**src/rtl/lsu_mem_master.sv**
```systemverilog
// lsu_mem_master - CPU-side initiator for the single-cycle data RAM port.
//
// Takes load/store requests from the execute stage over a valid/ready
// handshake, drives the RAM strobes/address/data, and returns a one-cycle
// response pulse with the extended load result. Byte and halfword stores are
// done as a word read-modify-write because the RAM only writes full words.
//
// Optional feature macro: LSU_STRICT_ALIGN_EN
//   defined   : misaligned half/word requests and size 11 return resp_error
//               after one cycle with no RAM access.
//   undefined : no alignment errors; half ignores addr[0], word ignores
//               addr[1:0], size 11 behaves as word, resp_error tied 0.
//
// Ports
//   clk, rst_n                   clock, async active-low reset
//   req_valid/req_ready          request handshake (ready only in IDLE)
//   req_write/size/unsigned      store flag, 00 byte 01 half 10 word, zero-ext
//   req_addr, req_wdata          byte address, store data (sub-word in LSBs)
//   resp_valid/error/rdata       completion pulse, error flag, load result
//   mem_addr/read/write/wdata    word-aligned RAM port, strobes decoded
//   mem_rdata                    combinational RAM read data
//
// state   | meaning
// IDLE    | ready for a request
// LOAD    | read strobe, capture extended load data
// RMW_RD  | read strobe, merge store lane into the old word
// STORE   | write strobe with the full word
// RESP    | one-cycle response pulse
module lsu_mem_master #(
    parameter int ADDR_W = 32,
    parameter int DATA_W = 32
) (
    input  logic              clk,
    input  logic              rst_n,
    input  logic              req_valid,
    output logic              req_ready,
    input  logic              req_write,
    input  logic [1:0]        req_size,
    input  logic              req_unsigned,
    input  logic [ADDR_W-1:0] req_addr,
    input  logic [DATA_W-1:0] req_wdata,
    output logic              resp_valid,
    output logic              resp_error,
    output logic [DATA_W-1:0] resp_rdata,
    output logic [ADDR_W-1:0] mem_addr,
    output logic              mem_read,
    output logic              mem_write,
    output logic [DATA_W-1:0] mem_wdata,
    input  logic [DATA_W-1:0] mem_rdata
);

    typedef enum logic [2:0] {S_IDLE, S_LOAD, S_RMW_RD, S_STORE, S_RESP} state_t;

    state_t              state_q, state_d;
    logic                write_q, write_d;
    logic [1:0]          size_q, size_d;
    logic                unsigned_q, unsigned_d;
    logic [ADDR_W-1:0]   addr_q, addr_d;
    // Holds store data, then the merged word after RMW_RD.
    logic [DATA_W-1:0]   wdata_q, wdata_d;
    logic [DATA_W-1:0]   rdata_q, rdata_d;
    logic                err_d;

    logic [1:0]          size_eff;
    logic                req_err;
    logic [1:0]          lane;
    logic [DATA_W-1:0]   shifted;
    logic [DATA_W-1:0]   load_ext;
    logic [DATA_W-1:0]   merged;

`ifdef LSU_STRICT_ALIGN_EN
    logic                err_q;
    assign size_eff = req_size;
    assign req_err  = (req_size == 2'b11) ||
                      (req_size == 2'b01 && req_addr[0]) ||
                      (req_size == 2'b10 && req_addr[1:0] != 2'b00);
    assign resp_error = err_q;
`else
    assign size_eff   = (req_size == 2'b11) ? 2'b10 : req_size;
    assign req_err    = 1'b0;
    assign resp_error = 1'b0;
`endif

    // Byte offset of the addressed lane; half ignores addr[0], word uses lane 0.
    always_comb begin
        case (size_q)
            2'b00:   lane = addr_q[1:0];
            2'b01:   lane = {addr_q[1], 1'b0};
            default: lane = 2'b00;
        endcase
    end

    always_comb begin
        shifted = mem_rdata >> {lane, 3'b000};
        case (size_q)
            2'b00:   load_ext = unsigned_q ? {24'h0, shifted[7:0]}
                                           : {{24{shifted[7]}}, shifted[7:0]};
            2'b01:   load_ext = unsigned_q ? {16'h0, shifted[15:0]}
                                           : {{16{shifted[15]}}, shifted[15:0]};
            default: load_ext = shifted;
        endcase
    end

    always_comb begin
        merged = mem_rdata;
        if (size_q == 2'b00)
            merged[{lane, 3'b000} +: 8] = wdata_q[7:0];
        else
            merged[{lane, 3'b000} +: 16] = wdata_q[15:0];
    end

    // State and captured-request registers.
    always_ff @(posedge clk or negedge rst_n) begin
        if (!rst_n) begin
            state_q    <= S_IDLE;
            write_q    <= 1'b0;
            size_q     <= 2'b00;
            unsigned_q <= 1'b0;
            addr_q     <= '0;
            wdata_q    <= '0;
            rdata_q    <= '0;
`ifdef LSU_STRICT_ALIGN_EN
            err_q      <= 1'b0;
`endif
        end else begin
            state_q    <= state_d;
            write_q    <= write_d;
            size_q     <= size_d;
            unsigned_q <= unsigned_d;
            addr_q     <= addr_d;
            wdata_q    <= wdata_d;
            rdata_q    <= rdata_d;
`ifdef LSU_STRICT_ALIGN_EN
            err_q      <= err_d;
`endif
        end
    end

    // Next-state and datapath.
    always_comb begin
        state_d    = state_q;
        write_d    = write_q;
        size_d     = size_q;
        unsigned_d = unsigned_q;
        addr_d     = addr_q;
        wdata_d    = wdata_q;
        rdata_d    = rdata_q;
`ifdef LSU_STRICT_ALIGN_EN
        err_d      = err_q;
`else
        err_d      = 1'b0;
`endif
        case (state_q)
            S_IDLE: begin
                if (req_valid) begin
                    write_d    = req_write;
                    size_d     = size_eff;
                    unsigned_d = req_unsigned;
                    addr_d     = req_addr;
                    wdata_d    = req_wdata;
                    if (req_err) begin
                        rdata_d = '0;
                        err_d   = 1'b1;
                        state_d = S_RESP;
                    end else if (!req_write)
                        state_d = S_LOAD;
                    else if (size_eff == 2'b10)
                        state_d = S_STORE;
                    else
                        state_d = S_RMW_RD;
                end
            end
            S_LOAD: begin
                rdata_d = load_ext;
                err_d   = 1'b0;
                state_d = S_RESP;
            end
            S_RMW_RD: begin
                wdata_d = merged;
                state_d = S_STORE;
            end
            S_STORE: begin
                rdata_d = '0;
                err_d   = 1'b0;
                state_d = S_RESP;
            end
            S_RESP:  state_d = S_IDLE;
            default: state_d = S_IDLE;
        endcase
    end

    // Outputs decoded from state so strobes drop as soon as reset hits.
    always_comb begin
        req_ready  = (state_q == S_IDLE);
        resp_valid = (state_q == S_RESP);
        resp_rdata = rdata_q;
        mem_read   = (state_q == S_LOAD) || (state_q == S_RMW_RD);
        mem_write  = (state_q == S_STORE);
        mem_addr   = (mem_read || mem_write) ? {addr_q[ADDR_W-1:2], 2'b00} : '0;
        mem_wdata  = mem_write ? wdata_q : '0;
    end

endmodule
```
**config.mk**
```make
export PLATFORM = ihp-sg13g2
export DESIGN_NAME = lsu_mem_master
export DESIGN_NICKNAME = d
export VERILOG_FILES = /design/src/rtl/lsu_mem_master.sv
export SDC_FILE = /design/constraint.sdc
export NUM_CORES = 1
export LEC_CHECK = 0
export ABC_AREA = 1
export BUFFER_PORTS_ARGS = -buffer_cell sg13g2_buf_2
export CAP_MARGIN = 10
export CORE_MARGIN = 20
export CORE_UTILIZATION = 48
export CTS_CLUSTER_DIAMETER = 80
export DETAILED_ROUTE_END_ITERATION = 8
export PLACE_DENSITY = 0.79
export SLEW_MARGIN = 10
export SYNTH_ARGS = -nofsm -noshare
export SYNTH_HDL_FRONTEND = slang
export SYNTH_SLANG_ARGS = --single-unit
```
**constraint.sdc**
```tcl
create_clock -name clk -period 1.3 [get_ports clk]
set_clock_uncertainty 0.2 [all_clocks]
set_input_delay 0.065 -clock clk [delete_from_list [all_inputs] [get_ports clk]]
set_output_delay 0.065 -clock clk [all_outputs]
set_load 0.005 [all_outputs]
```
==> run summary, run 1 <==
In the synthesized netlist, the cells that appear most often are 164 x nand2_1, 102 x dfrbpq_1, 69 x a21oi_1, 60 x o21ai_1, 58 x inv_1. Yosys instantiated no cell more often than nand2_1. The count of warnings emitted by yosys came out at 1. After layout, the worst path uses 120.3% of the clock period.

The via-per-instance ratio is 6.236. The final max-slew violation count is 0, and the initial antenna violation count is 0. The number of max-fanout violations in the final report is 1.

The worst-margin pin slew came out at 0.2424 ns. The total power divided by cell area works out to 1098 nW/um^2. The biggest fanout along the worst timing path is 8, and the achievable clock frequency is 639.4 MHz. The clock passes through at most 2 buffers. After detailed routing, the total wire length is 39280 um.

The logs give 51870 um for the first-pass GRT wire length and 17470 um^2 for the summed area of non-filler cells in the final layout. The xor and xnor fraction of the mapped netlist area is 0%. The arrival time of the worst setup path came out at 1.54 ns. The area of the core was 21170 um^2. Minimum period implied by the final worst setup slack: 1.564 ns. The floorplan step set the die height to 187.7 um. For this run, the leading register cell type out of synthesis is dfrbpq_1. The main combinational cell family by area after synthesis was simple AND/OR/NAND/NOR gates. Across the run, the number of max-cap violations was 0. Sorting the synthesized cells by area gives the leading types as dfrbpq_1 48%, nand2_1 11%, a21oi_1 6.0%, mux2_1 5.5%, o21ai_1 5.2%.

For this run, global-route usage on Metal3 was measured as 19.63%. The number of hold violations in the final report was 0; the multiplexer share of the synthesized area was 5.546%. On the final layout, the worst hold slack is 0.09667 ns. Required time of the worst setup path: 1.27 ns. Excluding fillers, the count of instances in the completed layout stands at 1183.

The tools report the final net count as 1278. Synthesis inferred 102 register bits. The final reports fail on fanout limit, setup timing. Area fraction in compound gates after synthesis: 14.22%.

The tools report the sort of element at the start of the critical path as a flip-flop. The tools report the count of inserted antenna diode cells as 0. For this block, the initial DRC count from the detailed router was 707.

The leakage power summed over all cells is 448.8 nW, and the final-layout setup total negative slack is -13.41 ns. For the worst flop-to-flop path, the logic depth is 11. For the clock latency on the worst-skew pair, the log shows 0.30 ns. Global routing used 0.5549% of the available Metal4 tracks. The number of tapcells was 0.

The worst-case IR drop observed on VDD is 15.21 mV. A synthesized cell averages 14.52 um^2. The fraction of the mapped netlist area in simple logic gates works out to 24.02%. The worst register-to-register path ends at resp_rdata[31]. Final worst setup slack: -0.2639 ns. The root buffer cell chosen for the clock tree is buf_8. The gate count after technology mapping is 721, and the via count of the first global-routing pass is 6782. The run gives 13.00% as the global-route total usage across every layer. The congestion estimate from routability-driven global placement came to 0.6138. Relative to the synthesized area, the layout overhead comes to 66.88%.

The fraction of final layout cells with drive strength greater than 1 was 38.55%; the die outline area was 35230 um^2. Along the worst hold path, the cell count comes to 2. Setup repair after global routing could not meet its margin everywhere. After synthesis, the largest area contributor takes up 47.73% of total cell area. For this configuration, the core starts out at a cell density of 49.46%.

The total congestion overflow is 0, and the Metal2 track demand over resource in global routing is 33.48%. Port buffering added 200 buffers. The routed layout has 7377 vias.

The number of iterations in the first detailed-routing pass is 4. Synthesis instantiated 23 different standard cells from the library. The critical path start-end classification was reg -> reg. For the total number of placement rows, the log shows 38. The logs give 204 for the count of boundary I/O pins and 90.33% for the worst slew slack as a fraction of its limit.

The worst hold-check path type was reg -> reg. Worst reg2reg path startpoint: size_q[0]. TritonCTS built the clock tree. Once detail routing completed, the nets flagged for antenna violations numbered 0.

The x dimension of the die was 187.7 um; the H-tree depth reported by CTS was 4. STA classifies the critical path endpoint as a flip-flop. The setup violation total in the final timing report was 135.

Register area share after synthesis: 47.73%. Entering global routing, the biggest net connects 17 pins. The synthesized area was 10470 um^2.

The dominant cell type by area after synthesis is dfrbpq_1. Dividing the detail-routed wire length by the instance count gives 33.20 um. The tools report the number of placed instances with taps included as 995.

The tools report the destination of the critical timing path as resp_rdata[31]. After clock tree synthesis, the clock-pin slew on the worst setup and hold paths is 0.03 ns. The total clock buffers created by CTS is 17.

The tools report the number of design rule violations left after detail routing as 0. Detailed placement finished with a half-perimeter wire length of 22880 um. The tools report the launching element of the worst setup path as size_q[0]. Summing all placed instances gives a cell area of 12940 um^2. The run gives 102 as the number of clock sinks. The flow ran to the end, but the final reports show violations. Layer with the highest usage: Metal2. The tools report the slack of the worst reg-to-reg path as -0.26 ns.
where the power goes:
part | total, W | switching [W] | internal (W)
logic | 0.00936 | 0.00452 | 0.00484
clock network | 0.00286 | 0.000998 | 0.00187
registers | 0.00697 | 0.000608 | 0.00636
total | 0.0192 | 0.00612 | 0.0131
sequential cells by signal, indices dropped and copies added (netlist names):
signal	count
addr_q	32
resp_rdata	32
size_q	2
state_q	3
unsigned_q	1
wdata_q	32
per-stage QoR:
| step | utilization, % | power [W] | worst slack (ns) |
|---|---|---|---|
| 2_1_floorplan | - | 0.01043 | -0.04415 |
| 3_3_place_gp | 61.14 | 0.01275 | -0.008828 |
| 3_5_place_dp | 61.14 | 0.01291 | -0.09489 |
| 4_1_cts | 76.63 | 0.01685 | -0.07170 |
| 5_1_grt | 82.54 | 0.01995 | -0.3519 |
| 6_report | 82.54 | 0.01919 | -0.2639 |
cell families after synthesis:
group / count (synthesis)
simple gates: 317
compound gates: 158
buf+inv: 111
flops: 102
mux: 32
other cells: 1
per-layer routing:
metal   vias up  wire [um]
Metal2     3467      19570
Metal1     3363          -
Metal5        -         67
Metal3      536      16160
Metal4       11       3481
cells in the final DEF (no fill, tap or decap):
master,netlist,layout
mux2_1,32,32
inv_4,0,5
inv_8,0,1
nand3_1,37,37
a22oi_1,28,28
dfrbpq_2,0,5
nor3_2,1,1
buf_8,8,32
nand2_2,3,39
nor2b_2,0,33
buf_2,7,228
tielo,1,3
nand2b_1,21,21
a21oi_1,69,49
inv_1,58,61
o21ai_1,60,60
dfrbpq_1,102,97
nand4_1,1,1
buf_4,5,10
nor2_2,3,39
buf_1,28,90
dlygate4sd3_1,0,102
buf_16,0,36
nand2_1,164,128
nor2b_1,38,5
inv_2,5,6
a21oi_2,1,21
nor3_1,3,3
nor2_1,46,10
repair_timing:
action	in CTS	in global routing
hold buffers	102	0
pin swaps	33	40
setup endpoints to repair	128	152
gates resized for setup	115	147
setup buffers	32	43
hold endpoints to repair	110	0
worst min-delay path by stage:
stage / from / to / slack [ns]
floorplan: rst_n / addr_q[0] / -0.04
detailed placement: req_size[0] / size_q[0] / 0.05
global route: req_addr[3] / addr_q[3] / 0.1
CTS: resp_rdata[25] / resp_rdata[25] / 0.1
global placement: req_addr[1] / addr_q[1] / 0.05
finish: resp_rdata[24] / resp_rdata[24] / 0.1
worst max-delay path, stage by stage (launching register included):
cell	delay (ns)
dfrbpq_2	0.19
nor2_2	0.10
nand2_2	0.10
buf_2	0.11
nand2_2	0.04
nand3_1	0.17
nand2_2	0.10
nand2_2	0.13
buf_8	0.12
nand3_1	0.04
nand2_1	0.07
nand2_1	0.05
area by class of cell:
class | instances | area [um^2]
Clock buffer | 17 | 749.3
Fill cell | 681 | 3696
Multi-Input combinational cell | 507 | 5075
Sequential cell | 102 | 5006
Tie cell | 3 | 21.77
Timing Repair Buffer | 481 | 6171
Inverter | 63 | 393.7
Clock inverter | 10 | 54.43
No activity file was read; power rests on OpenSTA's default activity.
==> inputs of run 2 (changes only) <==
--- a/config.mk
+++ b/config.mk
@@ -6,13 +6,14 @@
 export NUM_CORES = 1
 export LEC_CHECK = 0
 export ABC_AREA = 1
+export ABC_CLOCK_PERIOD_IN_PS = 1600
 export BUFFER_PORTS_ARGS = -buffer_cell sg13g2_buf_2
 export CAP_MARGIN = 10
 export CORE_MARGIN = 20
-export CORE_UTILIZATION = 48
+export CORE_UTILIZATION = 53
 export CTS_CLUSTER_DIAMETER = 80
 export DETAILED_ROUTE_END_ITERATION = 8
-export PLACE_DENSITY = 0.79
+export PLACE_DENSITY = 0.83
 export SLEW_MARGIN = 10
 export SYNTH_ARGS = -nofsm -noshare
 export SYNTH_HDL_FRONTEND = slang
==> constraint.sdc (replaced) <==
create_clock -name clk -period 1.6 [get_ports clk]
set_clock_uncertainty 0.2 [all_clocks]
set_input_delay 0.08 -clock clk [delete_from_list [all_inputs] [get_ports clk]]
set_output_delay 0.08 -clock clk [all_outputs]
set_load 0.005 [all_outputs]
==> run 2 against run 1 <==
Via count shrank 9.0%. Utilization is 3.0 points lower. Setup slack better by 0.34 ns. Sequential power down 19%. Total power down 32%. The flow finishes with violations (fanout limit). Critical path depth decreased by 2. Largest cell class is now sequential cells. First-iteration DRC count fell by 7.1%.
==> run summary, run 2 (synthesis gave the netlist of run 1 again) <==
For the cell-internal power, the log shows 0.008900 W (was 0.01307 W). The initial antenna violation count is 0 (unchanged). The number of tapcells was 0 (unchanged). For the total number of vias, the log shows 6714 (was 7377).

The largest net degree at the start of global routing was 17 (unchanged). The number of port buffers came out at 200 (unchanged). The run gives 54.89% (was 49.46%) as the starting density of the core. The tools report the clock tree root driver cell as buf_8 (unchanged).

The via-per-instance ratio was 6.049 (was 6.236). The post-synthesis to final-layout area growth was 44.87% (was 66.88%); the HPWL reported at the end of detailed placement was 22250 um (was 22880 um). The setup violation total in the final timing report is 0 (was 135), and the total Metal4 wirelength after detailed routing is 2605 um (was 3481 um). The total power divided by cell area works out to 855.2 nW/um^2 (was 1098 nW/um^2). The critical path start-end classification was reg -> reg (unchanged). For the final net count, the log shows 1205 (was 1278). The final-layout setup total negative slack was 0 ns (was -13.41 ns); the worst reg2reg path depth was 9 (was 11). For the arrival time of the worst setup path, the log shows 1.50 ns (was 1.54 ns). The wire length on Metal3 came out at 13790 um (was 16160 um).

The logs give 657 (was 707) for the starting DRC count in detailed routing and 19070 um^2 (was 21170 um^2) for the area of the core. The clock latency on the worst-skew pair is 0.30 ns (about the same). TritonCTS built the clock tree. The y dimension of the die was 180.5 um (was 187.7 um); the H-tree depth reported by CTS was 4 (unchanged). Worst-path cell chain: inv_2 -> nand2_1 -> nor2b_2 -> buf_8 -> inv_1 -> nor2_1 -> nand2_1 -> dlygate4sd3_1 -> o21ai_1 (was nor2_2 -> nand2_2 -> buf_2 -> nand2_2 -> nand3_1 -> nand2_2 -> nand2_2 -> buf_8 -> nand3_1 -> nand2_1 -> nand2_1).

The total power of the final layout was 0.01297 W (was 0.01919 W); the minimum period implied by the final worst setup slack was 1.527 ns (was 1.564 ns). The die outline area was 32600 um^2 (was 35230 um^2); the wire length after detailed routing was 33290 um (was 39280 um). The count of boundary I/O pins came out at 204 (unchanged). The run gives 0 (unchanged) as the number of nets still failing antenna checks after routing. The Metal2 wire length came out at 16840 um (was 19570 um).

The endpoint with the worst hold slack is resp_rdata[23] (was resp_rdata[24]). Worst hold path depth: 2 (unchanged). The number of design rule violations left after detail routing was 0 (unchanged). The worst-case clock buffer depth is 2 (unchanged). The tools report the worst reg2reg path startpoint as state_q[1] (was size_q[0]). For the leakage power summed over all cells, the log shows 393.0 nW (was 448.8 nW).

Via count of the first global-routing pass: 6497 (was 6782). For the net switching power, the log shows 0.004070 W (was 0.006122 W). The reported max-cap violation count was 0 (unchanged). The final max-slew violation count is 0 (unchanged).

The global-route total usage across every layer came out at 13.46% (was 13.00%). The run gives 1.57 ns (was 1.27 ns) as the required time of the worst setup path. The part of the cycle the worst path needs was 95.41% (was 120.3%).

Number of iterations in the first detailed-routing pass: 5 (was 4). The total clock buffers created by CTS is 17 (unchanged), and the clock network power share is 17.7% (was 14.9%). The x dimension of the die was 180.5 um (was 187.7 um). The worst flop-to-flop path endpoint was size_q[0] (was resp_rdata[31]). Highest-count cells in the layout ignoring fill and taps: 215 x buf_2, 163 x nand2_1, 105 x dlygate4sd3_1, 101 x dfrbpq_1, 81 x buf_1 (was 228 x buf_2, 128 x nand2_1, 102 x dlygate4sd3_1, 97 x dfrbpq_1, 90 x buf_1). The flow ran to the end, but the final reports show violations.

The logs give 49290 um (was 51870 um) for the first-pass GRT wire length and 102 (unchanged) for the number of clock sinks. Fraction of power consumed by sequential logic: 43.7% (was 36.3%). The tools report the sort of element at the start of the critical path as a flip-flop (unchanged). For the worst slew slack as a fraction of its limit, the log shows 90.43% (was 90.33%). The slack of the worst reg-to-reg path came out at 0.07 ns (was -0.26 ns).

The most common library cell in the layout ignoring fill and taps was buf_2 (unchanged). The number of hold violations in the final report is 0 (unchanged). Routability congestion estimate from global placement: 0.6145 (was 0.6138). The worst-margin pin slew is 0.2398 ns (was 0.2424 ns).

The total congestion overflow was 0 (unchanged); the number of max-fanout violations in the final report was 1 (unchanged). The routed wire length per instance works out to 29.99 um (was 33.20 um). The endpoint type of the worst setup path is a flip-flop (unchanged). Critical path's slowest cell: dlygate4sd3_1 (was dfrbpq_2). The net switching share of the total power works out to 31.38% (was 31.90%).

Failing checks: fanout limit (was fanout limit, setup timing). The achievable clock frequency is 655.1 MHz (was 639.4 MHz), and the biggest fanout along the worst timing path is 8 (unchanged). The logs give 22.45 mV (was 15.21 mV) for the worst supply voltage drop on vdd and 0 (unchanged) for the count of inserted antenna diode cells. Startpoint of the worst hold path: resp_rdata[23] (was resp_rdata[24]).

The total number of placement rows was 36 (was 38). The post-CTS clock slew at the launch and capture registers of the worst setup and hold paths came out at 0.03 ns (about the same). The critical path's most frequent cell is nand2_1 (was nand2_2). The portion of total power attributed to combinational logic was 38.6% (was 48.8%). The largest stage delay on the critical path works out to 0.38 ns (was 0.19 ns). The fraction of final layout cells with drive strength greater than 1 was 23.51% (was 38.55%). The run gives 724 (was 681) as the number of filler instances in the final layout. The worst hold-check path type is reg -> reg (unchanged).
## run 2: cell types whose count changed in the layout (fill, tap and decap cells not counted), sizes merged
cell	delta
dlygate4sd3	+3
buf	-76
## run 2: per-layer routing
metal / GRT usage (%) / share of wire (%) / up-vias
Metal5: 0 / 0.15 / -
Metal4: 0.9465 / 7.8 / 10
Metal3: 19.86 / 41 / 374
Metal2: 34.97 / 51 / 3133
Metal1: - / - / 3197
## run 2: what timing repair did
action | 4_1_cts | 5_1_grt
hold endpoints to repair | 109 | 0
gates resized for setup | 2 | 16
hold buffers | 105 | 0
pin swaps | 0 | 4
setup buffers | 0 | 7
endpoints found under the setup margin | 30 | 61
## run 2: worst max-delay path by stage
| stage | from | to | slack, ns | cells after the start |
|---|---|---|---|---|
| after floorplan | size_q[1] | resp_rdata[29] | 0.24 | 11 |
| after global placement | addr_q[1] | resp_rdata[20] | 0.16 | 11 |
| after detailed placement | addr_q[1] | resp_rdata[22] | 0.12 | 11 |
| after CTS | state_q[1] | mem_read | 0.02 | 7 |
| after global routing | state_q[1] | mem_read | -0.03 | 7 |
| final | state_q[1] | size_q[0] | 0.07 | 9 |
## run 2: worst max-delay path, delay by kind of cell, from the launching register on
kind	cells	cell delay (ns)
flops	1	0.21
simple gates	4	0.34
compound gates	1	0.04
buf+inv	4	0.60
## run 2: power by group through the flow
stage	clock [W]	sequential, W	combinational [W]
after CTS	0.00230	0.00559	0.00470
after floorplan	0	0.00547	0.00298
after detailed placement	0	0.00562	0.00446
after global placement	0	0.00559	0.00436
after global routing	0.00240	0.00572	0.00546
final	0.00230	0.00566	0.00501
## run 2: metrics by stage
stage | setup WS [ns] | utilization (%) | instances | hold slack [ns] | instance area (um^2)
global route | -0.02933 | 79.52 | 1110 | 0.09576 | 15170
detailed placement | 0.1191 | 65.79 | 971 | 0.06624 | 12550
global placement | 0.1632 | 65.72 | 969 | 0.06916 | 12530
finish | 0.07350 | 79.52 | 1110 | 0.09055 | 15170
floorplan | 0.2388 | - | 723 | -0.02299 | 10480
CTS | 0.02257 | 79.02 | 1103 | 0.09119 | 15070
## run 2: cell type report
type | instances | area [um^2] | share of cell area [%]
Multi-Input combinational cell | 507 | 4603 | 30.35
Clock buffer | 17 | 749.3 | 4.941
Clock inverter | 10 | 54.43 | 0.3589
Sequential cell | 102 | 4999 | 32.96
Inverter | 63 | 357.4 | 2.357
Timing Repair Buffer | 408 | 4382 | 28.89
Tie cell | 3 | 21.77 | 0.1436
==> inputs of run 3 (changes only) <==
--- a/config.mk
+++ b/config.mk
@@ -13,6 +13,7 @@
 export CORE_UTILIZATION = 53
 export CTS_CLUSTER_DIAMETER = 80
 export DETAILED_ROUTE_END_ITERATION = 8
+export MAX_ROUTING_LAYER = Metal4
 export PLACE_DENSITY = 0.83
 export SLEW_MARGIN = 10
 export SYNTH_ARGS = -nofsm -noshare
==> run 3 against run 2 <==
The flow still finishes with violations (fanout limit). Flip-flop and latch count is the same. Clock-buffer cell count unchanged. First-iteration DRC count shrank 14%. Clock power hardly changed. Die area is the same. Non-clock buffer count shrank 1. Sequential share of layout area hardly changed. Combinational power is essentially flat. Design area hardly changed.
==> run summary, run 3 (synthesis gave the netlist of run 1 again) <==
The flow ran to the end, but the final reports show violations. Failing checks: fanout limit (unchanged). The top layer reached by signal wires is Metal4 (was Metal5).

The total congestion overflow was 0 (unchanged). The setup violation total in the final timing report was 0 (unchanged); the required time of the worst setup path was 1.57 ns (about the same). The worst hold margin came out at 0.09093 ns (was 0.09055 ns). The fraction of final layout cells with drive strength greater than 1 works out to 23.62% (was 23.51%). The worst reg2reg path startpoint is state_q[1] (unchanged). Routed wire length per instance: 30.02 um (was 29.99 um).

The number of iterations in the first detailed-routing pass is 7 (was 5), and the reported max-cap violation count is 0 (unchanged). The number of tapcells was 0 (unchanged); the x dimension of the die was 180.5 um (unchanged). The biggest fanout along the worst timing path came out at 8 (unchanged). The total power divided by cell area is 853.7 nW/um^2 (was 855.2 nW/um^2).

Worst-path cell chain: inv_2 -> nand2_1 -> nor2b_2 -> buf_8 -> inv_1 -> nor2_1 -> nand2_1 -> dlygate4sd3_1 -> o21ai_1 (unchanged). The total clock buffers created by CTS came out at 17 (unchanged). Highest-count cells in the layout ignoring fill and taps: 217 x buf_2, 163 x nand2_1, 105 x dlygate4sd3_1, 101 x dfrbpq_1, 78 x buf_1 (was 215 x buf_2, 163 x nand2_1, 105 x dlygate4sd3_1, 101 x dfrbpq_1, 81 x buf_1). The logs give 0.7744 (was 0.6145) for the routability congestion estimate from global placement and 1.50 ns (about the same) for the arrival time of the worst setup path. The starting density of the core is 54.89% (unchanged). The achievable clock frequency is 653.4 MHz (was 655.1 MHz), and the worst-margin pin slew is 0.3090 ns (was 0.2398 ns).

The post-synthesis to final-layout area growth works out to 44.80% (was 44.87%). The tools report the endpoint type of the worst setup path as a flip-flop (unchanged). The startpoint of the worst hold path is resp_rdata[23] (unchanged). The die outline area is 32600 um^2 (unchanged), and the starting DRC count in detailed routing is 568 (was 657). Y dimension of the die: 180.5 um (unchanged). For the number of clock sinks, the log shows 102 (unchanged). The critical path's most frequent cell is nand2_1 (unchanged).

The number of port buffers works out to 200 (unchanged). The run gives 393.3 nW (was 393.0 nW) as the leakage power summed over all cells. The slack of the worst reg-to-reg path came out at 0.07 ns (about the same).

For the first-pass GRT wire length, the log shows 49400 um (was 49290 um). The count of boundary I/O pins is 204 (unchanged). Worst hold-check path type: reg -> reg (unchanged). The net switching share of the total power was 31.24% (was 31.38%). The worst reg2reg path depth was 9 (unchanged); the number of nets still failing antenna checks after routing was 0 (unchanged).

The worst flop-to-flop path endpoint was size_q[0] (unchanged). The number of standard cells in the final layout excluding fillers was 1109 (was 1110); the worst path buffer plus inverter count was 4 (unchanged). The tools report the worst slew slack as a fraction of its limit as 87.68% (was 90.43%). The tools report the global-route total usage across every layer as 18.69% (was 13.46%).

The most common library cell in the layout ignoring fill and taps was buf_2 (unchanged). TritonCTS built the clock tree. Wire length on Metal3: 13800 um (was 13790 um).

Clock tree root driver cell: buf_8 (unchanged). The cell-internal power is 0.008898 W (was 0.008900 W). The largest net degree at the start of global routing came out at 17 (unchanged). The fraction of power consumed by sequential logic was 43.7% (about the same); the final-layout setup total negative slack was 0 ns (unchanged). Worst-case clock buffer depth: 2 (unchanged). The part of the cycle the worst path needs was 95.66% (was 95.41%).

The worst hold path depth was 2 (unchanged); the via-per-instance ratio was 6.055 (was 6.049). Setup repair after global routing could not meet its margin everywhere. The Metal2 wire length is 16580 um (was 16840 um).

The run gives 19070 um^2 (unchanged) as the area of the core. The minimum period implied by the final worst setup slack is 1.531 ns (was 1.527 ns). The tools report the count of inserted antenna diode cells as 0 (unchanged).

Portion of total power attributed to combinational logic: 38.5% (was 38.6%). For the initial antenna violation count, the log shows 0 (unchanged). Worst slack at placement: 0.1191 ns (unchanged).

The critical path start-end classification is reg -> reg (unchanged). The total number of vias is 6715 (was 6714). The number of hold violations in the final report is 0 (unchanged), and the clock network power share is 17.7% (about the same). The family of cells with the greatest summed delay on the critical path is buffers and inverters (unchanged). The via count of the first global-routing pass came out at 6528 (was 6497).

The H-tree depth reported by CTS is 4 (unchanged). Sort of element at the start of the critical path: a flip-flop (unchanged). The worst supply voltage drop on vdd came out at 22.47 mV (was 22.45 mV).

Final max-slew violation count: 0 (unchanged). The tools report the endpoint with the worst hold slack as resp_rdata[23] (unchanged). For the net switching power, the log shows 0.004044 W (was 0.004070 W).

The critical path's slowest cell was dlygate4sd3_1 (unchanged). The total power of the final layout was 0.01294 W (was 0.01297 W). The number of placed instances with taps included was 971 (unchanged); the total Metal4 wirelength after detailed routing was 2915 um (was 2605 um). Clock latency on the worst-skew pair: 0.30 ns (about the same). The post-CTS clock slew at the launch and capture registers of the worst setup and hold paths was 0.03 ns (about the same); the largest stage delay on the critical path was 0.38 ns (about the same). The tools report the total number of placement rows as 36 (unchanged). The run gives 1 (unchanged) as the number of max-fanout violations in the final report. For the number of design rule violations left after detail routing, the log shows 0 (unchanged).

For the HPWL reported at the end of detailed placement, the log shows 22250 um (unchanged). The final net count was 1204 (was 1205). The run gives 0.06946 ns (was 0.07350 ns) as the final worst setup slack. The tools report the wire length after detailed routing as 33290 um (about the same).
==> run 3: per-stage QoR <==
step / util, % / area [um^2]
final: 79.48 / 15160
after global routing: 79.48 / 15160
after CTS: 79.02 / 15070
after detailed placement: 65.79 / 12550
after global placement: 65.72 / 12530
after floorplan: - / 10480
==> run 3: metal layers <==
layer,track usage [%],vias up
Metal1,-,3200
Metal2,34.88,3101
Metal3,19.89,414
Metal4,0.9328,0
Metal5,-,-
==> run 3: what timing repair did <==
item                                   CTS  global route
pin swaps                                0             3
gates cloned                             0             0
setup endpoints to repair               30            61
gates resized for setup                  2            17
setup buffers                            0             6
endpoints found under the hold margin  109             0
hold buffers                           105             0
==> run 3: cell type report <==
| class | count | area (um^2) |
|---|---|---|
| fill | 725 | 3914 |
| multi-input combinational | 507 | 4600 |
| tie | 3 | 21.77 |
| clock buffer | 17 | 749.3 |
| clock inverter | 10 | 54.43 |
| inverter | 63 | 357.4 |
| timing repair buffer | 407 | 4378 |
| sequential | 102 | 4999 |
==> run 3: tightest hold or removal path, stage by stage, from the launching register on <==
cell and delay (ns):
dfrbpq_1 0.18, nand2_1 0.04, nand2_1 0.04
==> run 3: how the worst max path moves through the flow <==
stage                    start        endpoint  slack [ns]  cells after the start
floorplan            size_q[1]  resp_rdata[29]        0.24                     11
global placement     addr_q[1]  resp_rdata[20]        0.16                     11
detailed placement   addr_q[1]  resp_rdata[22]        0.12                     11
CTS                 state_q[1]        mem_read        0.02                      7
global route        state_q[1]        mem_read       -0.03                      7
finish              state_q[1]       size_q[0]        0.07                      9
==> run 3: power groups by stage <==
stage,clock network [W],registers [W],logic [W]
floorplan,0,0.00547,0.00298
global route,0.00240,0.00572,0.00546
global placement,0,0.00559,0.00436
detailed placement,0,0.00562,0.00446
finish,0.00230,0.00566,0.00498
CTS,0.00230,0.00559,0.00470
